File: config.mk
export PLATFORM = ihp-sg13g2
export DESIGN_NAME = wb_writer_flat
export DESIGN_NICKNAME = d
export VERILOG_FILES = /design/src/rtl/wb_writer_if.sv /design/src/rtl/wb_writer.sv /design/src/flat_wrapper.sv
export SDC_FILE = /design/constraint.sdc
export NUM_CORES = 1
export LEC_CHECK = 0
export ABC_AREA = 1
export BUFFER_PORTS_ARGS = -buffer_cell sg13g2_buf_1
export CORE_MARGIN = 24
export CORE_UTILIZATION = 25
export CTS_BUF_LIST = sg13g2_buf_4 sg13g2_buf_8 sg13g2_buf_16
export CTS_CLUSTER_SIZE = 7
export DETAILED_ROUTE_END_ITERATION = 16
export PLACE_DENSITY_LB_ADDON = 0.2
export SLEW_MARGIN = 20
export SYNTH_ARGS = -nofsm -noshare
export SYNTH_HDL_FRONTEND = slang
export SYNTH_SLANG_ARGS = --single-unit
File: constraint.sdc
create_clock -name clk -period 1.5 [get_ports clk]
set_clock_uncertainty 0.05 [all_clocks]
set_input_delay 0.3 -clock clk [delete_from_list [all_inputs] [get_ports clk]]
set_output_delay 0.3 -clock clk [all_outputs]
set_load 0.01 [all_outputs]
File: src/rtl/wb_writer_if.sv
// Bus bundle between the MEM stage, data memory and the write-back block.
// The slave modport is the write-back block's view; master is the surrounding pipeline.
interface wb_writer_if;
  logic        mem_valid;
  logic        mem_RegWrite;
  logic        mem_MemtoReg;
  logic [4:0]  mem_WriteReg;
  logic [31:0] mem_ALUResult;
  logic [1:0]  mem_size;
  logic        mem_signed;
  logic [1:0]  mem_addr_lo;
  logic        mem_ready;
  logic        dmem_rvalid;
  logic [31:0] dmem_rdata;
  logic        flush;
  logic        RegWrite;
  logic [4:0]  WriteReg;
  logic [31:0] WriteData;
  logic        align_err;
  logic [31:0] wb_count;

  modport slave (
    input  mem_valid, mem_RegWrite, mem_MemtoReg, mem_WriteReg, mem_ALUResult,
           mem_size, mem_signed, mem_addr_lo, dmem_rvalid, dmem_rdata, flush,
    output mem_ready, RegWrite, WriteReg, WriteData, align_err, wb_count
  );

  modport master (
    output mem_valid, mem_RegWrite, mem_MemtoReg, mem_WriteReg, mem_ALUResult,
           mem_size, mem_signed, mem_addr_lo, dmem_rvalid, dmem_rdata, flush,
    input  mem_ready, RegWrite, WriteReg, WriteData, align_err, wb_count
  );
endinterface

File: src/rtl/wb_writer.sv
// Write-back stage: retires ALU results and (possibly delayed) loads into the
// register file, with byte/half extraction, alignment checking and a retire counter.
module wb_writer (
  input logic        clk,
  input logic        rst,
  wb_writer_if.slave bus
);
  localparam logic [0:0] IDLE      = 1'b0;
  localparam logic [0:0] WAIT_LOAD = 1'b1;

  function automatic logic is_misaligned(input logic [1:0] size, input logic [1:0] addr);
    logic mis;
    case (size)
      2'b00:   mis = 1'b0;
      2'b01:   mis = addr[0];
      2'b10:   mis = (addr != 2'b00);
      default: mis = 1'b1;
    endcase
    return mis;
  endfunction

  function automatic logic [31:0] load_extend(input logic [31:0] rdata, input logic [1:0] size,
                                              input logic sgn, input logic [1:0] addr);
    logic [7:0]  b;
    logic [15:0] h;
    logic [31:0] r;
    case (addr)
      2'b00:   b = rdata[7:0];
      2'b01:   b = rdata[15:8];
      2'b10:   b = rdata[23:16];
      default: b = rdata[31:24];
    endcase
    h = addr[1] ? rdata[31:16] : rdata[15:0];
    case (size)
      2'b00:   r = {{24{sgn & b[7]}}, b};
      2'b01:   r = {{16{sgn & h[15]}}, h};
      default: r = rdata;
    endcase
    return r;
  endfunction

  logic [0:0]  state_r, state_nx_s;
  logic [4:0]  wreg_r;
  logic [1:0]  size_r, addr_r;
  logic        signed_r;
  logic        regwrite_r, align_err_r;
  logic [4:0]  writereg_r;
  logic [31:0] writedata_r, wb_count_r;

  logic        ready_s, accept_s, in_wait_s, latch_s, fire_s, err_s;
  logic [1:0]  ld_size_s, ld_addr_s;
  logic        ld_sign_s, ld_mis_s;
  logic [31:0] ld_data_s, data_s;
  logic [4:0]  dest_s;

  assign ready_s   = (state_r == IDLE) && !bus.flush && !rst;
  assign accept_s  = bus.mem_valid && ready_s;
  assign in_wait_s = (state_r == WAIT_LOAD);

  // A pending load uses its latched fields; a load accepted this edge uses the live ones.
  assign ld_size_s = in_wait_s ? size_r   : bus.mem_size;
  assign ld_addr_s = in_wait_s ? addr_r   : bus.mem_addr_lo;
  assign ld_sign_s = in_wait_s ? signed_r : bus.mem_signed;
  assign ld_mis_s  = is_misaligned(ld_size_s, ld_addr_s);
  assign ld_data_s = load_extend(bus.dmem_rdata, ld_size_s, ld_sign_s, ld_addr_s);

  // Next-state and retire decision for the current edge
  always_comb begin
    state_nx_s = state_r;
    latch_s    = 1'b0;
    fire_s     = 1'b0;
    err_s      = 1'b0;
    dest_s     = bus.mem_WriteReg;
    data_s     = bus.mem_ALUResult;
    case (state_r)
      IDLE: begin
        if (!accept_s) begin
          state_nx_s = IDLE;
        end else if (!bus.mem_MemtoReg) begin
          fire_s = bus.mem_RegWrite && (bus.mem_WriteReg != 5'd0);
        end else if (bus.dmem_rvalid) begin
          err_s  = ld_mis_s;
          fire_s = !ld_mis_s && (bus.mem_WriteReg != 5'd0);
          data_s = ld_data_s;
        end else begin
          latch_s    = 1'b1;
          state_nx_s = WAIT_LOAD;
        end
      end
      WAIT_LOAD: begin
        dest_s = wreg_r;
        data_s = ld_data_s;
        if (bus.flush) begin
          state_nx_s = IDLE;
        end else if (bus.dmem_rvalid) begin
          err_s      = ld_mis_s;
          fire_s     = !ld_mis_s && (wreg_r != 5'd0);
          state_nx_s = IDLE;
        end else begin
          state_nx_s = WAIT_LOAD;
        end
      end
      default: state_nx_s = IDLE;
    endcase
  end

  // State, pending-load fields and registered write-port outputs
  always_ff @(posedge clk) begin
    if (rst) begin
      state_r     <= IDLE;
      wreg_r      <= 5'd0;
      size_r      <= 2'b00;
      addr_r      <= 2'b00;
      signed_r    <= 1'b0;
      regwrite_r  <= 1'b0;
      align_err_r <= 1'b0;
      writereg_r  <= 5'd0;
      writedata_r <= 32'd0;
      wb_count_r  <= 32'd0;
    end else begin
      state_r     <= state_nx_s;
      regwrite_r  <= fire_s;
      align_err_r <= err_s;
      if (latch_s) begin
        wreg_r   <= bus.mem_WriteReg;
        size_r   <= bus.mem_size;
        addr_r   <= bus.mem_addr_lo;
        signed_r <= bus.mem_signed;
      end
      if (fire_s) begin
        writereg_r  <= dest_s;
        writedata_r <= data_s;
        wb_count_r  <= wb_count_r + 32'd1;
      end
    end
  end

  assign bus.mem_ready = ready_s;
  assign bus.RegWrite  = regwrite_r;
  assign bus.WriteReg  = writereg_r;
  assign bus.WriteData = writedata_r;
  assign bus.align_err = align_err_r;
  assign bus.wb_count  = wb_count_r;
endmodule

File: src/flat_wrapper.sv
// flat-port wrapper written by rule: the top's interface ports become plain ports
module wb_writer_flat 
  (clk, rst, bus_mem_valid, bus_mem_RegWrite, bus_mem_MemtoReg, bus_mem_WriteReg, bus_mem_ALUResult, bus_mem_size, bus_mem_signed, bus_mem_addr_lo, bus_dmem_rvalid, bus_dmem_rdata, bus_flush, bus_mem_ready, bus_RegWrite, bus_WriteReg, bus_WriteData, bus_align_err, bus_wb_count);
  wb_writer_if bus_i ();
  input logic clk;
  input logic rst;
  input wire logic [$bits(bus_i.mem_valid)-1:0] bus_mem_valid;
  input wire logic [$bits(bus_i.mem_RegWrite)-1:0] bus_mem_RegWrite;
  input wire logic [$bits(bus_i.mem_MemtoReg)-1:0] bus_mem_MemtoReg;
  input wire logic [$bits(bus_i.mem_WriteReg)-1:0] bus_mem_WriteReg;
  input wire logic [$bits(bus_i.mem_ALUResult)-1:0] bus_mem_ALUResult;
  input wire logic [$bits(bus_i.mem_size)-1:0] bus_mem_size;
  input wire logic [$bits(bus_i.mem_signed)-1:0] bus_mem_signed;
  input wire logic [$bits(bus_i.mem_addr_lo)-1:0] bus_mem_addr_lo;
  input wire logic [$bits(bus_i.dmem_rvalid)-1:0] bus_dmem_rvalid;
  input wire logic [$bits(bus_i.dmem_rdata)-1:0] bus_dmem_rdata;
  input wire logic [$bits(bus_i.flush)-1:0] bus_flush;
  output wire logic [$bits(bus_i.mem_ready)-1:0] bus_mem_ready;
  output wire logic [$bits(bus_i.RegWrite)-1:0] bus_RegWrite;
  output wire logic [$bits(bus_i.WriteReg)-1:0] bus_WriteReg;
  output wire logic [$bits(bus_i.WriteData)-1:0] bus_WriteData;
  output wire logic [$bits(bus_i.align_err)-1:0] bus_align_err;
  output wire logic [$bits(bus_i.wb_count)-1:0] bus_wb_count;
  assign bus_i.mem_valid = bus_mem_valid;
  assign bus_i.mem_RegWrite = bus_mem_RegWrite;
  assign bus_i.mem_MemtoReg = bus_mem_MemtoReg;
  assign bus_i.mem_WriteReg = bus_mem_WriteReg;
  assign bus_i.mem_ALUResult = bus_mem_ALUResult;
  assign bus_i.mem_size = bus_mem_size;
  assign bus_i.mem_signed = bus_mem_signed;
  assign bus_i.mem_addr_lo = bus_mem_addr_lo;
  assign bus_i.dmem_rvalid = bus_dmem_rvalid;
  assign bus_i.dmem_rdata = bus_dmem_rdata;
  assign bus_i.flush = bus_flush;
  assign bus_mem_ready = bus_i.mem_ready;
  assign bus_RegWrite = bus_i.RegWrite;
  assign bus_WriteReg = bus_i.WriteReg;
  assign bus_WriteData = bus_i.WriteData;
  assign bus_align_err = bus_i.align_err;
  assign bus_wb_count = bus_i.wb_count;
  wb_writer u_core (.clk(clk), .rst(rst), .bus(bus_i));
endmodule
File: ihp-sg13g2_excerpts/config.mk
# From ihp-sg13g2/config.mk (excerpt)
# A value set with ?= is a default, which the design's own settings replace.
export DONT_USE_CELLS += \
sg13g2_lgcp_1 \
sg13g2_sighold \
sg13g2_slgcp_1 \
sg13g2_dfrbp_2
export CORE_MARGIN ?= 17.5
export PLACE_DENSITY ?= 0.65
export MIN_ROUTING_LAYER    ?= Metal2
export MAX_ROUTING_LAYER    ?= Metal5
File: ihp-sg13g2_excerpts/tech.lef
# From ihp-sg13g2/lef/sg13g2_tech.lef (excerpt)
LAYER Metal2
  TYPE ROUTING ;
  DIRECTION VERTICAL ;
  PITCH 0.48 ;
  WIDTH 0.20 ;
END Metal2
LAYER Metal3
  TYPE ROUTING ;
  DIRECTION HORIZONTAL ;
  PITCH 0.42 ;
  WIDTH 0.20 ;
END Metal3
LAYER Metal4
  TYPE ROUTING ;
  DIRECTION VERTICAL ;
  PITCH 0.48 ;
  WIDTH 0.20 ;
END Metal4
LAYER Metal5
  TYPE ROUTING ;
  DIRECTION HORIZONTAL ;
  PITCH 0.42 ;
  WIDTH 0.20 ;
END Metal5
# From ihp-sg13g2/lef/sg13g2_stdcell.lef (excerpt)
SITE CoreSite
  CLASS CORE ;
  SIZE 0.48 BY 3.78 ;
END CoreSite
File: ihp-sg13g2_excerpts/setRC.tcl
# From ihp-sg13g2/setRC.tcl (excerpt)
# Resistance in kohm and capacitance in pF, per um of wire. Final timing uses extracted values instead.
set_layer_rc -layer Metal2 -resistance 2.53519E-03 -capacitance 1.69121E-04
set_layer_rc -layer Metal3 -resistance 1.54329E-03 -capacitance 1.82832E-04
set_layer_rc -layer Metal4 -resistance 6.31424E-04 -capacitance 1.66454E-04
set_layer_rc -layer Metal5 -resistance 6.84051E-04 -capacitance 8.57431E-05
set_wire_rc -signal -resistance 2.07259E-03 -capacitance 1.73072E-04
set_wire_rc -clock -resistance 2.48603E-03 -capacitance 1.44812E-04
File: ihp-sg13g2_excerpts/cells.lib
/* Excerpt of the cell library that the flow read, with its values unchanged. It holds, for a
   selection of cell families, the type with the most instances after synthesis (run 1). Some cells
   of the worst setup path after layout (run 1) are included. Some of that path's arcs have their
   delay table, with only the index points near the path's slews and loads. Everything else is left
   out. */
/* ihp-sg13g2/lib/sg13g2_stdcell_typ_1p20V_25C.lib */
library (sg13g2_stdcell_typ_1p20V_25C) {
  delay_model : table_lookup;
  capacitive_load_unit (1,pf);
  leakage_power_unit : "1pW";
  time_unit : "1ns";
  voltage_unit : "1V";
  nom_temperature : 25;
  nom_voltage : 1.2;
  operating_conditions (sg13g2_stdcell_typ_1p20V_25C) {
    process : 1;
    temperature : 25;
    voltage : 1.2;
  }
  lu_table_template (TIMING_DELAY_7x7ds1) {
    variable_1 : input_net_transition;
    variable_2 : total_output_net_capacitance;
  }
  cell (sg13g2_a21oi_1) {
    area : 9.072;
    cell_leakage_power : 114.477;
    pin (Y) {
      direction : "output";
      function : "!((A1*A2)+B1)";
      max_capacitance : 0.3;
    }
    pin (A1) {
      direction : "input";
      capacitance : 0.00301392;
      rise_capacitance : 0.00298592;
      fall_capacitance : 0.00304192;
    }
    pin (A2) {
      direction : "input";
      capacitance : 0.00304949;
      rise_capacitance : 0.00309582;
      fall_capacitance : 0.00300316;
    }
    pin (B1) {
      direction : "input";
      capacitance : 0.00287829;
      rise_capacitance : 0.0029488;
      fall_capacitance : 0.00280779;
    }
  }
  cell (sg13g2_a21oi_2) {
    area : 14.5152;
    pin (Y) {
      direction : "output";
      function : "!((A1*A2)+B1)";
      max_capacitance : 0.6;
      timing () {
        related_pin : "A1";
        timing_sense : negative_unate;
        timing_type : combinational;
        cell_rise (TIMING_DELAY_7x7ds1) {
          index_1 ("0.0186, 0.0966");
          index_2 ("0.001, 0.0468, 0.078");
          values ( \
            "0.0426892, 0.17852, 0.269002", \
            "0.0672979, 0.210893, 0.301835" \
          );
        }
      }
    }
    pin (A1) {
      direction : "input";
      capacitance : 0.00581304;
      rise_capacitance : 0.00575811;
      fall_capacitance : 0.00586796;
    }
    pin (A2) {
      direction : "input";
      capacitance : 0.00608028;
      rise_capacitance : 0.00617136;
      fall_capacitance : 0.0059892;
    }
    pin (B1) {
      direction : "input";
      capacitance : 0.00564011;
      rise_capacitance : 0.00578165;
      fall_capacitance : 0.00549856;
    }
  }
  cell (sg13g2_buf_2) {
    area : 9.072;
    pin (X) {
      direction : "output";
      function : "A";
      max_capacitance : 0.6;
      timing () {
        related_pin : "A";
        timing_sense : positive_unate;
        timing_type : combinational;
        cell_rise (TIMING_DELAY_7x7ds1) {
          index_1 ("0.0186, 0.0966");
          index_2 ("0.001, 0.0468");
          values ( \
            "0.0560683, 0.126202", \
            "0.0935084, 0.164723" \
          );
        }
      }
    }
    pin (A) {
      direction : "input";
      capacitance : 0.00261926;
      rise_capacitance : 0.002663;
      fall_capacitance : 0.00257552;
    }
  }
  cell (sg13g2_dfrbpq_1) {
    area : 48.9888;
    cell_leakage_power : 510.516;
    pin (Q) {
      direction : "output";
      function : "IQ";
      max_capacitance : 0.3;
    }
    pin (CLK) {
      direction : "input";
      capacitance : 0.00276968;
      rise_capacitance : 0.00296935;
      fall_capacitance : 0.00253673;
    }
    pin (D) {
      direction : "input";
      capacitance : 0.00141962;
      rise_capacitance : 0.00140953;
      fall_capacitance : 0.00142972;
    }
    pin (RESET_B) {
      direction : "input";
      capacitance : 0.00508666;
      rise_capacitance : 0.00509659;
      fall_capacitance : 0.00507838;
    }
    ff (IQ,IQN) {
      clear : "RESET_B'";
      clocked_on : "CLK";
      next_state : "D";
    }
  }
  cell (sg13g2_dfrbpq_2) {
    area : 50.8032;
    pin (Q) {
      direction : "output";
      function : "IQ";
      max_capacitance : 0.6;
      timing () {
        related_pin : "CLK";
        timing_sense : non_unate;
        timing_type : rising_edge;
        cell_rise (TIMING_DELAY_7x7ds1) {
          index_1 ("0.0186, 0.0966, 0.174");
          index_2 ("0.001, 0.0468, 0.078");
          values ( \
            "0.167479, 0.239245, 0.282804", \
            "0.205028, 0.276785, 0.320311", \
            "0.230715, 0.302456, 0.345941" \
          );
        }
      }
    }
    pin (CLK) {
      direction : "input";
      capacitance : 0.00277906;
      rise_capacitance : 0.00297907;
      fall_capacitance : 0.00254571;
    }
    pin (D) {
      direction : "input";
      capacitance : 0.00142328;
      rise_capacitance : 0.00141333;
      fall_capacitance : 0.00143324;
    }
    pin (RESET_B) {
      direction : "input";
      capacitance : 0.00513072;
      rise_capacitance : 0.00514108;
      fall_capacitance : 0.00512209;
    }
    ff (IQ,IQN) {
      clear : "RESET_B'";
      clocked_on : "CLK";
      next_state : "D";
    }
  }
  cell (sg13g2_inv_1) {
    area : 5.4432;
    cell_leakage_power : 63.0032;
    pin (Y) {
      direction : "output";
      function : "!(A)";
      max_capacitance : 0.3;
    }
    pin (A) {
      direction : "input";
      capacitance : 0.00286745;
      rise_capacitance : 0.0029192;
      fall_capacitance : 0.00281571;
    }
  }
  cell (sg13g2_nand2_1) {
    area : 7.2576;
    cell_leakage_power : 81.2456;
    pin (Y) {
      direction : "output";
      function : "!(A*B)";
      max_capacitance : 0.3;
    }
    pin (A) {
      direction : "input";
      capacitance : 0.00288593;
      rise_capacitance : 0.00292764;
      fall_capacitance : 0.00284422;
    }
    pin (B) {
      direction : "input";
      capacitance : 0.00297812;
      rise_capacitance : 0.00309603;
      fall_capacitance : 0.0028602;
    }
  }
  cell (sg13g2_nand4_1) {
    area : 10.8864;
    pin (Y) {
      direction : "output";
      function : "!(A*B*C*D)";
      max_capacitance : 0.3;
      timing () {
        related_pin : "A";
        timing_sense : negative_unate;
        timing_type : combinational;
        cell_fall (TIMING_DELAY_7x7ds1) {
          index_1 ("0.0186, 0.0966, 0.174, 0.3294");
          index_2 ("0.001, 0.0234");
          values ( \
            "0.0571422, 0.23621", \
            "0.0832838, 0.269501", \
            "0.101703, 0.302745", \
            "0.128065, 0.362824" \
          );
        }
      }
    }
    pin (A) {
      direction : "input";
      capacitance : 0.00287103;
      rise_capacitance : 0.00290247;
      fall_capacitance : 0.00283958;
    }
    pin (B) {
      direction : "input";
      capacitance : 0.00301034;
      rise_capacitance : 0.00310698;
      fall_capacitance : 0.00291369;
    }
    pin (C) {
      direction : "input";
      capacitance : 0.00302907;
      rise_capacitance : 0.00313842;
      fall_capacitance : 0.00291972;
    }
    pin (D) {
      direction : "input";
      capacitance : 0.00299934;
      rise_capacitance : 0.00312127;
      fall_capacitance : 0.00287742;
    }
  }
  cell (sg13g2_nor2_2) {
    area : 10.8864;
    pin (Y) {
      direction : "output";
      function : "!(A+B)";
      max_capacitance : 0.3;
      timing () {
        related_pin : "B";
        timing_sense : negative_unate;
        timing_type : combinational;
        cell_rise (TIMING_DELAY_7x7ds1) {
          index_1 ("0.0966, 0.174");
          index_2 ("0.001, 0.0234");
          values ( \
            "0.0515849, 0.133242", \
            "0.062146, 0.161613" \
          );
        }
      }
    }
    pin (A) {
      direction : "input";
      capacitance : 0.00580332;
      rise_capacitance : 0.0057576;
      fall_capacitance : 0.00584904;
    }
    pin (B) {
      direction : "input";
      capacitance : 0.00560432;
      rise_capacitance : 0.00575112;
      fall_capacitance : 0.00545751;
    }
  }
  cell (sg13g2_o21ai_1) {
    area : 9.072;
    cell_leakage_power : 126.64;
    pin (Y) {
      direction : "output";
      function : "!((A1+A2)*B1)";
      max_capacitance : 0.3;
    }
    pin (A1) {
      direction : "input";
      capacitance : 0.00337155;
      rise_capacitance : 0.00346418;
      fall_capacitance : 0.00327892;
    }
    pin (A2) {
      direction : "input";
      capacitance : 0.0033406;
      rise_capacitance : 0.00352754;
      fall_capacitance : 0.00315366;
    }
    pin (B1) {
      direction : "input";
      capacitance : 0.00320963;
      rise_capacitance : 0.00329962;
      fall_capacitance : 0.00311964;
    }
  }
}
=== Cells and area after synthesis (run 1), for the excerpt's cell types ===
{| class="wikitable"
|+ Cells by type
! cell type !! number !! total area (µm²)
|-
| nand2_1 || 140 || 1016.1
|-
| o21ai_1 || 88 || 798.3
|-
| dfrbpq_1 || 82 || 4017.1
|-
| inv_1 || 54 || 293.9
|-
| a21oi_1 || 38 || 344.7
|-
| buf_2 || 10 || 90.7
|-
| nand4_1 || 8 || 87.1
|-
| a21oi_2 || 7 || 101.6
|-
| nor2_2 || 5 || 54.4
|-
| types not in the excerpt (24) || 173 || 1765.0
|-
| total || 605 || 8569.0
|}

=== Slew, load and delay along the final worst setup path (run 1) ===
Extracted parasitics: loads include the wires, and delays are computed at the effective capacitance, not at the whole load.

* Kind: register to register
* Launch clock arrival: 0.2978 ns

{| class="wikitable"
|+ Arc by arc
! cell type !! arc !! edge in and out !! wire delay to the input (ns) !! slew at the input (ns) !! fanout !! load (pF) !! arc delay (ns) !! arrival at the output (ns)
|-
| dfrbpq_2 || CLK to Q || rise to rise || 0.0000 || 0.0278 || 2 || 0.0083 || 0.1833 || 0.4812
|-
| nand3_1 || C to Y || rise to fall || 0.0001 || 0.0318 || 1 || 0.0102 || 0.1173 || 0.5985
|-
| nor2_2 || B to Y || fall to rise || 0.0002 || 0.1044 || 2 || 0.0078 || 0.0778 || 0.6765
|-
| nand4_1 || A to Y || rise to fall || 0.0001 || 0.0623 || 2 || 0.0118 || 0.1601 || 0.8366
|-
| nor3_2 || C to Y || fall to rise || 0.0002 || 0.1619 || 2 || 0.0099 || 0.1257 || 0.9625
|-
| nand4_1 || A to Y || rise to fall || 0.0002 || 0.1140 || 1 || 0.0061 || 0.1302 || 1.0929
|-
| buf_2 || A to X || fall to fall || 0.0001 || 0.1119 || 2 || 0.0091 || 0.1133 || 1.2062
|-
| nor3_2 || C to Y || fall to rise || 0.0000 || 0.0298 || 2 || 0.0091 || 0.0862 || 1.2925
|-
| buf_2 || A to X || rise to rise || 0.0001 || 0.0926 || 8 || 0.0309 || 0.1378 || 1.4304
|-
| nand4_1 || A to Y || rise to fall || 0.0004 || 0.0734 || 1 || 0.0049 || 0.1074 || 1.5383
|-
| nand2_1 || B to Y || fall to rise || 0.0000 || 0.0956 || 1 || 0.0067 || 0.0724 || 1.6107
|-
| nand2_2 || A to Y || rise to fall || 0.0000 || 0.0530 || 1 || 0.0071 || 0.0515 || 1.6623
|-
| a21oi_2 || A1 to Y || fall to rise || 0.0001 || 0.0384 || 1 || 0.0020 || 0.0518 || 1.7142
|}

* Data arrival time: 1.7142 ns
* Required time: 1.6230 ns
* Slack: -0.0913 ns

==> results of run 1 <==
[cells in the final DEF, fill, tap and decap left out, drive strengths merged, types with 14 or more instances in the layout]
master	count
nand3	29
o21ai	88
dfrbpq	82
a221oi	14
buf	336
a21oi	45
tiehi	82
nor2	35
inv	69
nor3	19
nand2	146
[layout make-up]
class                      instances  area (um^2)  area share (%)
clock buffer                      17          749            5.72
clock inverter                    14         76.2           0.582
inverter                          55          345            2.63
multi-input combinational        432         4170            31.9
sequential                        82         4030            30.8
tie                               82          595            4.55
timing repair buffer             319         3120            23.8
[where the power goes]
group | total, mW | internal, mW | switching [mW]
Combinational | 0.437 | 0.192 | 0.244
Clock | 2.37 | 1.62 | 0.749
Sequential | 3.00 | 2.99 | 0.00946
Total | 5.81 | 4.81 | 1.00
[sequential cells by signal, summed over array words and instances (netlist names)]
name,flops
u_core.addr_r,2
u_core.bus.RegWrite,1
u_core.bus.WriteData,32
u_core.bus.WriteReg,5
u_core.bus.align_err,1
u_core.bus.wb_count,32
u_core.in_wait_s,1
u_core.signed_r,1
u_core.size_r,2
u_core.wreg_r,5
[what timing repair did]
item,in CTS,in global routing
setup endpoints to repair,70,71
hold buffers,0,0
resized for setup,54,70
endpoints found under the hold margin,0,0
pin swaps,38,29
setup buffers,17,13
[routing by layer]
metal   part of all wire (%)  wire (um)  global-route usage (%)  up-vias
Metal1                     -          -                       -     2793
Metal2                    49      12100                    13.3     2179
Metal3                    50      12400                    10.8       57
Metal4                   1.2        297                  0.0881        0
Metal5                     0          0                       0        -
[metrics by stage]
| stage | cells | TNS, ps | hold slack, ps |
|---|---|---|---|
| 2_1_floorplan | 686 | -1940 | 219 |
| 3_3_place_gp | 946 | -9190 | 230 |
| 3_5_place_dp | 946 | -10170 | 230 |
| 4_1_cts | 991 | -2160 | 135 |
| 5_1_grt | 1001 | -12820 | 151 |
| 6_report | 1001 | -2460 | 152 |
[kinds of logic after synthesis]
family	count (synthesis)	synth area share, %
flops	82	46.9
other cells	1	0.0847
simple gates	258	24.6
buf+inv	90	7.50
xor+xnor	14	2.37
compound gates	160	18.6
[how the worst max path moves through the flow]
stage | endpoint | slack, ps | depth (start not counted)
global route | u_core.bus.wb_count[9]$_SDFFE_PP0P_ | -230 | 15
CTS | u_core.bus.wb_count[30]$_SDFFE_PP0P_ | -120 | 12
detailed placement | u_core.bus.wb_count[4]$_SDFFE_PP0P_ | -230 | 16
floorplan | u_core.bus.wb_count[28]$_SDFFE_PP0P_ | -60 | 11
finish | u_core.bus.wb_count[30]$_SDFFE_PP0P_ | -90 | 12
global placement | u_core.bus.wb_count[4]$_SDFFE_PP0P_ | -200 | 16
==> results.py, run 1 <==
metrics = {
    "min_path": {
        "hp-class": "input port to flop",
        "holdPathStages": 2,
        "worstHoldEndpoint": "u_core.in_wait_s$_SDFF_PP0_",
        "min_from": "bus_dmem_rvalid",
    },
    "clock_network": {
        "cts.sinks": 82,
        "cts_tree": "built",
        "clockBufferDepth": 2,
        "clk_pin_slew_ps": 30,
        "cts_made_buffers": 17,
        "root_buffer": "buf_8",
        "clock_latency_ps": 300,
        "cts.htree.levels": 4,
    },
    "timing": {
        "rsz0062_at_grt": "true",
        "timing_worst_slew_pin_value_ps": 210,
        "setup_viol": 55,
        "drv_fanout": 1,
        "max_freq_mhz": 628,
        "finalHoldViolations": 0,
        "finalCriticalPeriod_ps": 1590,
        "slew_headroom_pct": 91.6,
        "slew_violations": 0,
        "setup_ws_ps": -91.3,
        "fin_crit_sh_pct": 106,
    },
    "drt": {
        "drt-total-wl_um": 24800,
        "num_vias": 5029,
        "drt_iter0_drc": 192,
        "avgRoutedWirePerCell_um": 24.7,
        "drtPass1Iterations": 4,
        "ant_nets": 0,
        "vias_per_cell": 5.02,
        "drc": 0,
    },
    "cells_and_area": {
        "syn_to_final_growth_pct": 52.7,
        "fin_nets": 1070,
        "drive_gt1_share_pct": 18.1,
        "antenna_cells": 0,
        "n_fill_cell": 2204,
        "fin_util_pct": 39.0,
        "fin_area_mm2": 0.0131,
    },
    "power": {
        "fin_total_pwr_mw": 5.81,
        "irDropWorstVdd_v": 0.00740,
        "power_leakage_nw": 1340,
        "cellPowerDensity_mw_per_mm2": 444,
    },
    "logic_synthesis": {
        "ys.flop_type": "dfrbpq_1",
        "ys_seq_area_share_pct": 46.9,
        "synth.most_common_cell": "nand2_1",
        "yosysWarnings": 1,
        "syn_avg_cell_area_um2": 14.2,
        "synth_area_mm2": 0.00857,
        "ys_ff_latch": 82,
        "synth_common_cells": "140 x nand2_1, 88 x o21ai_1, 82 x dfrbpq_1",
        "synthDistinctLibCells": 33,
        "ys_top_cells_by_area": "dfrbpq_1 47%, nand2_1 12%, o21ai_1 9.3%",
        "synth_top_cell_by_area": "dfrbpq_1",
        "syn-instance-count": 605,
        "yosysTopAreaCellShare_pct": 46.9,
    },
    "floorplanning": {
        "io-pin-count": 153,
        "dieWidth_um": 233,
        "tapCellCount": 0,
        "core.rowCount": 48,
        "dieHeight_um": 233,
        "die_area_mm2": 0.0544,
        "core-area_mm2": 0.0335,
        "start_util_pct": 25.6,
    },
    "run": {
        "cap_violations": 0,
    },
    "critical_path": {
        "arrival_ps": 1710,
        "crit_path_max_incr_delay_ps": 180,
        "cp-start-kind": "flop",
        "rr_endpoint": "u_core.bus.wb_count[30]$_SDFFE_PP0P_",
        "crit_path_end_kind": "flop",
        "path_common_cell": "nand4_1",
        "rr_startpoint": "u_core.bus.wb_count[7]$_SDFFE_PP0P_",
        "r2r_slack_ps": -90,
        "path_class": "flop to flop",
        "path_buf_inv": 2,
        "cp_cell_sequence": "nand3_1, nor2_2, nand4_1, nor3_2, nand4_1, buf_2, nor3_2, buf_2, nand4_1, nand2_1, nand2_2, a21oi_2",
        "slowest_stage": "dfrbpq_2",
        "startpoint": "u_core.bus.wb_count[7]$_SDFFE_PP0P_",
        "crit_path_max_fanout": 8,
        "r2r_cells": 12,
        "path_delay_family": "simple AND/OR/NAND/NOR gates",
        "crit_required_ps": 1620,
    },
    "placed_design": {
        "dpl_cell_area_mm2": 0.0113,
        "port_buffers": 152,
        "dp_hpwl_um": 20700,
        "gp_congestion": 0.595,
        "place_ws_ps": -228,
    },
    "run_status": {
        "violations": "max-fanout violations, negative setup slack",
        "status": "finished with violations",
    },
    "global_routing": {
        "grt_usage_pct": 5.99,
        "grt-ovfl-total": 0,
        "grt_pass1_vias": 5184,
        "antenna_found_initial": 0,
        "grt_pass1_wl_um": 36400,
        "grt_max_degree": 17,
    },
}
No activity file was read; power rests on OpenSTA's default activity.
==> run 2, diff against run 1 <==
--- a/config.mk
+++ b/config.mk
@@ -5,7 +5,6 @@
 export SDC_FILE = /design/constraint.sdc
 export NUM_CORES = 1
 export LEC_CHECK = 0
-export ABC_AREA = 1
 export BUFFER_PORTS_ARGS = -buffer_cell sg13g2_buf_1
 export CORE_MARGIN = 24
 export CORE_UTILIZATION = 25
==> run 2 against run 1 <==
The flow still finishes with violations (max-fanout violations, negative setup slack). Worst hold slack lost 11 ps. Flip-flop and latch count is the same. Global-route usage grew 0.17 points. Combinational power grew 35%. Fmax grew 5.0%. Sequential share of layout area shrank 1.1 points. Critical path type unchanged. Core utilization shrank 3.3 points. First-iteration DRC count grew 17%. Critical endpoint is now u_core.bus.WriteData[17]$_SDFFE_PP0P_.
==> results.py, run 2 <==
metrics = {
    "clock_network": {
        "clock_latency_ps": 300,
        "clockBufferDepth": 2,
        "cts_made_buffers": 17,
        "cts.sinks": 82,
        "cts.htree.levels": 4,
        "clk_pin_slew_ps": 30,
        "cts_tree": "built",
        "root_buffer": "buf_8",
    },
    "logic_synthesis": {
        "yosysTopAreaCellShare_pct": 41.6,
        "synth_top_cell_by_area": "dfrbpq_1",
        "ys_seq_area_share_pct": 41.6,
        "yosysWarnings": 1,
        "ys_top_cells_by_area": "dfrbpq_1 42%, mux2_1 7.9%, o21ai_1 6.2%",
        "syn_avg_cell_area_um2": 15.3,
        "synth_area_mm2": 0.00966,
        "synthDistinctLibCells": 34,
        "ys_ff_latch": 82,
        "synth_common_cells": "82 x dfrbpq_1, 66 x o21ai_1, 58 x nor2_1",
        "synth.most_common_cell": "dfrbpq_1",
        "ys.flop_type": "dfrbpq_1",
        "syn-instance-count": 633,
    },
    "global_routing": {
        "grt_pass1_vias": 5722,
        "grt_usage_pct": 6.16,
        "grt_pass1_wl_um": 40800,
        "grt-ovfl-total": 0,
        "grt_max_degree": 17,
        "antenna_found_initial": 0,
    },
    "drt": {
        "drtPass1Iterations": 4,
        "wl_metal2_um": 14800,
        "avgRoutedWirePerCell_um": 28.2,
        "topRoutingLayerUsed": "Metal4",
        "routed-wl-metal4_um": 194,
        "vias_per_cell": 5.35,
        "num_vias": 5313,
        "drc": 0,
        "drt-total-wl_um": 28000,
        "wl_metal3_um": 13100,
        "drt_iter0_drc": 225,
        "ant_nets": 0,
    },
    "cells_and_area": {
        "multi_input_area_mm2": 0.00505,
        "antenna_cells": 0,
        "fin_nets": 1063,
        "drive_gt1_share_pct": 10.5,
        "regArea_mm2": 0.00402,
        "most-common-layout-cells": "253 x buf_1, 82 x tiehi, 81 x dfrbpq_1",
        "n_fill_cell": 2520,
        "final_common_cell": "buf_1",
        "syn_to_final_growth_pct": 40.0,
    },
    "critical_path": {
        "cp_cell_sequence": "buf_8, mux2_2, a21oi_2, or2_1, a22oi_1, buf_8, buf_16, or2_1, buf_8, buf_16, o21ai_1",
        "crit_path_max_fanout": 8,
        "crit_required_ps": 1620,
        "crit_path_end_kind": "flop",
        "arrival_ps": 1630,
        "path_common_cell": "buf_8",
        "cp-start-kind": "flop",
        "crit_path_max_incr_delay_ps": 220,
        "slowest_stage": "mux2_2",
        "path_class": "flop to flop",
    },
    "timing": {
        "drv_fanout": 1,
        "finalHoldViolations": 0,
        "setup_ws_ps": -15.5,
        "max_freq_mhz": 660,
        "setup_viol": 13,
        "timing_worst_slew_pin_value_ps": 263,
        "slew_headroom_pct": 89.5,
        "fin_crit_sh_pct": 101,
        "slew_violations": 0,
        "finalCriticalPeriod_ps": 1520,
        "rsz0062_at_grt": "true",
        "holdWs_ps": 141,
    },
    "placed_design": {
        "gp_congestion": 0.554,
        "place_ws_ps": -154,
        "dp_hpwl_um": 23000,
        "port_buffers": 152,
    },
    "floorplanning": {
        "dieWidth_um": 245,
        "core-area_mm2": 0.0378,
        "start_util_pct": 25.5,
        "dieHeight_um": 245,
        "core.rowCount": 51,
        "io-pin-count": 153,
        "tapCellCount": 0,
        "die_area_mm2": 0.0598,
    },
    "run": {
        "cap_violations": 0,
    },
    "power": {
        "cellPowerDensity_mw_per_mm2": 449,
        "fin_total_pwr_mw": 6.08,
        "irDropWorstVdd_v": 0.00656,
        "power_leakage_nw": 1580,
    },
    "run_status": {
        "violations": "max-fanout violations, negative setup slack",
        "status": "finished with violations",
    },
    "min_path": {
        "hp-class": "input port to flop",
    },
}
run 2: final timing paths:
path	endpoint	from	cells after the start	slack (ps)
worst max register to register	u_core.bus.WriteData[17]$_SDFFE_PP0P_	u_core.in_wait_s$_SDFF_PP0_	11	-20
worst max-delay path	u_core.bus.WriteData[17]$_SDFFE_PP0P_	u_core.in_wait_s$_SDFF_PP0_	11	-20
worst min register to register	u_core.bus.WriteData[24]$_SDFFE_PP0P_	u_core.bus.WriteData[24]$_SDFFE_PP0P_	2	240
worst min-delay path	u_core.signed_r$_SDFFE_PP0P_	bus_mem_signed	3	140
run 2: kinds of logic after synthesis:
family,Yosys count,synth area share [%]
AO/OA/AOI/OAI,131,13.5
XOR/XNOR,1,0.150
buffers and inverters,85,7.47
flip-flops,82,41.6
multiplexers,43,8.28
other,1,0.0751
AND/OR/NAND/NOR,290,29.0
run 2: per-stage QoR:
stage / instances / cell area [um^2] / util [%] / TNS [ps]
5_1_grt: 994 / 13500 / 35.7 / -3470
3_5_place_dp: 956 / 12300 / 32.4 / -7150
4_1_cts: 991 / 13300 / 35.0 / -694
3_3_place_gp: 956 / 12300 / 32.4 / -6440
2_1_floorplan: 714 / 10300 / - / 0
6_report: 994 / 13500 / 35.7 / -81.3
run 2: critical path, delay by kind of cell (launching register included):
| family | cells | cell delay [ps] |
|---|---|---|
| buffers and inverters | 5 | 470 |
| AO/OA/AOI/OAI | 3 | 260 |
| multiplexers | 1 | 220 |
| flip-flops | 1 | 190 |
| AND/OR/NAND/NOR | 2 | 190 |
run 2: what timing repair did:
item,CTS,global route
endpoints found under the setup margin,50,67
hold endpoints to repair,0,0
setup buffers,4,4
gates resized for setup,19,32
hold buffers,0,0
pin swaps,25,37
run 2: report_power, final:
| group | switching (mW) | total, mW | internal (mW) |
|---|---|---|---|
| Sequential | 0.0225 | 3.05 | 3.03 |
| Clock | 0.815 | 2.44 | 1.62 |
| Combinational | 0.319 | 0.588 | 0.270 |
run 2: final cells by class:
| cell class | count | share of cell area (%) |
|---|---|---|
| Multi-Input combinational cell | 465 | 37.4 |
| Clock inverter | 14 | 0.563 |
| Tie cell | 82 | 4.40 |
| Inverter | 28 | 1.14 |
| Clock buffer | 17 | 5.54 |
| Timing Repair Buffer | 306 | 21.3 |
| Sequential cell | 82 | 29.7 |
run 2: per-layer routing:
metal	track usage, %	vias up
Metal5	0	-
Metal2	14.3	2360
Metal4	0.0587	0
Metal3	10.7	40
Metal1	-	2913
==> run 3, diff against run 2 <==
==> constraint.sdc (replaced) <==
create_clock -name clk -period 1.91 [get_ports clk]
set_clock_uncertainty 0.05 [all_clocks]
set_input_delay 0.382 -clock clk [delete_from_list [all_inputs] [get_ports clk]]
set_output_delay 0.382 -clock clk [all_outputs]
set_load 0.01 [all_outputs]
==> run 3 against run 2 <==
The run ends with max-fanout violations unresolved. Setup slack better by 260 ps. Die area unchanged. Worst hold slack better by 83 ps. Total power down 23%. First-iteration DRC count up 13%. Largest power group unchanged.
==> results.py, run 3 (synthesis gave the netlist of run 2 again) <==
metrics = {
    "run_status": {
        "status": "finished with violations",
        "violations": "max-fanout violations",
    },
    "cells_and_area": {
        "fin_area_mm2": 0.0123,
        "n_fill_cell": 2608,
        "final_common_cell": "buf_1",
        "fin_util_pct": 32.5,
        "multi_input_area_mm2": 0.00492,
        "most-common-layout-cells": "215 x buf_1, 82 x dfrbpq_1, 82 x tiehi",
        "syn_to_final_growth_pct": 27.1,
        "fin_nets": 987,
        "antenna_cells": 0,
        "regArea_mm2": 0.00402,
        "drive_gt1_share_pct": 4.58,
    },
    "power": {
        "power_leakage_nw": 1630,
        "clkPwrFrac_pct": 40.4,
        "seq_power_share_pct": 51.3,
        "switching_share_pct": 18.5,
        "p_int_mw": 3.82,
        "share_comb_of_total_power_pct": 8.3,
        "p_switching_mw": 0.869,
        "cellPowerDensity_mw_per_mm2": 382,
        "fin_total_pwr_mw": 4.69,
        "irDropWorstVdd_v": 0.00780,
    },
    "critical_path": {
        "slowest_stage": "a221oi_1",
        "rr_startpoint": "u_core.in_wait_s$_SDFF_PP0_",
        "crit_path_end_kind": "flop",
        "crit_required_ps": 2030,
        "rr_endpoint": "u_core.bus.WriteData[5]$_SDFFE_PP0P_",
        "crit_path_max_fanout": 8,
        "crit_path_max_incr_delay_ps": 290,
        "cp-start-kind": "flop",
        "r2r_slack_ps": 250,
        "path_class": "flop to flop",
        "arrival_ps": 1790,
        "cp_cell_sequence": "buf_2, mux2_1, buf_1, buf_2, mux2_1, a221oi_1, or3_1, a21oi_1",
        "r2r_cells": 8,
    },
    "global_routing": {
        "grt_usage_pct": 5.87,
        "grt_max_degree": 17,
        "grt-ovfl-total": 0,
        "grt_pass1_wl_um": 38600,
        "grt_pass1_vias": 5314,
        "antenna_found_initial": 0,
    },
    "clock_network": {
        "clockBufferDepth": 2,
        "cts.sinks": 82,
        "clk_pin_slew_ps": 30,
        "root_buffer": "buf_8",
        "clock_latency_ps": 300,
        "cts_made_buffers": 17,
        "cts_tree": "built",
        "cts.htree.levels": 4,
        "postCtsSetupRepairBufs": 0,
        "ctsResizeCount": 0,
        "hold_buffers": 0,
    },
    "drt": {
        "drc": 0,
        "ant_nets": 0,
        "avgRoutedWirePerCell_um": 28.7,
        "num_vias": 5012,
        "drt-total-wl_um": 26400,
        "drtPass1Iterations": 4,
        "drt_iter0_drc": 254,
        "vias_per_cell": 5.46,
    },
    "floorplanning": {
        "start_util_pct": 25.5,
        "dieWidth_um": 245,
        "io-pin-count": 153,
        "core.rowCount": 51,
        "die_area_mm2": 0.0598,
        "dieHeight_um": 245,
        "core-area_mm2": 0.0378,
        "tapCellCount": 0,
    },
    "timing": {
        "setup_viol": 0,
        "finalCriticalPeriod_ps": 1660,
        "timing_worst_slew_pin_value_ps": 414,
        "finalHoldViolations": 0,
        "drv_fanout": 1,
        "holdWs_ps": 224,
        "fin_crit_sh_pct": 87.0,
        "slew_headroom_pct": 83.5,
        "max_freq_mhz": 602,
        "rsz0062_at_grt": "false",
        "slew_violations": 0,
        "fin_setup_tns_ps": 0,
    },
    "min_path": {
        "hp-class": "input port to flop",
        "min_from": "bus_mem_signed",
        "worstHoldEndpoint": "u_core.signed_r$_SDFFE_PP0P_",
        "holdPathStages": 3,
    },
    "placed_design": {
        "dp_hpwl_um": 21900,
        "port_buffers": 152,
        "dpl_cell_area_mm2": 0.0115,
        "gp_congestion": 0.560,
    },
    "run": {
        "cap_violations": 0,
    },
}
-- run 3: how the worst max path moves through the flow --
stage                                                  to  cells after the start                           startpoint  slack, ps
finish               u_core.bus.WriteData[5]$_SDFFE_PP0P_                      8          u_core.in_wait_s$_SDFF_PP0_        250
CTS                 u_core.bus.WriteData[24]$_SDFFE_PP0P_                      9          u_core.in_wait_s$_SDFF_PP0_        250
detailed placement  u_core.bus.WriteData[24]$_SDFFE_PP0P_                      9                  bus_mem_WriteReg[0]         70
floorplan            u_core.bus.wb_count[30]$_SDFFE_PP0P_                      8  u_core.bus.wb_count[2]$_SDFFE_PP0P_        430
global route         u_core.bus.WriteData[5]$_SDFFE_PP0P_                      8          u_core.in_wait_s$_SDFF_PP0_         90
global placement     u_core.bus.WriteData[9]$_SDFFE_PP0P_                     10                  bus_mem_WriteReg[0]         60
-- run 3: stage by stage --
step                      cells  worst slack [ps]
after floorplan             714               433
after detailed placement    887              70.3
final                       918               248
after global placement      887              63.8
after CTS                   918               247
after global routing        918              89.6
-- run 3: worst max-delay path: cells and delay by family, from the launching register on --
family                 cells  cell delay [ps]
DFF                        1              170
and+or+nand+nor            1              150
AOI/OAI and AO/OA          2              350
muxes                      2              350
buffers and inverters      3              460
-- run 3: per-layer routing --
metal | GRT usage, % | up-vias | wire length, um | part of all wire (%)
Metal4 | 0 | 0 | 333 | 1.3
Metal5 | 0 | - | 0 | 0
Metal2 | 13.7 | 2204 | 13600 | 52
Metal3 | 10.1 | 62 | 12400 | 47
Metal1 | - | 2746 | - | -
-- run 3: cell type report --
type	count	area share (%)
multi-input cells	465	40.0
inverters	28	1.24
clock buffers	17	6.10
flip-flops and latches	82	32.7
tie cells	82	4.85
clock inverters	14	0.620
repair buffers	230	14.4
-- run 3: power by group through the flow --
stage / combinational, mW / sequential, mW / clock [mW]
after global routing: 0.439 / 2.41 / 2.02
after CTS: 0.393 / 2.41 / 1.95
after floorplan: 0.245 / 2.43 / 0
after detailed placement: 0.392 / 2.43 / 0
after global placement: 0.391 / 2.43 / 0
final: 0.390 / 2.41 / 1.89
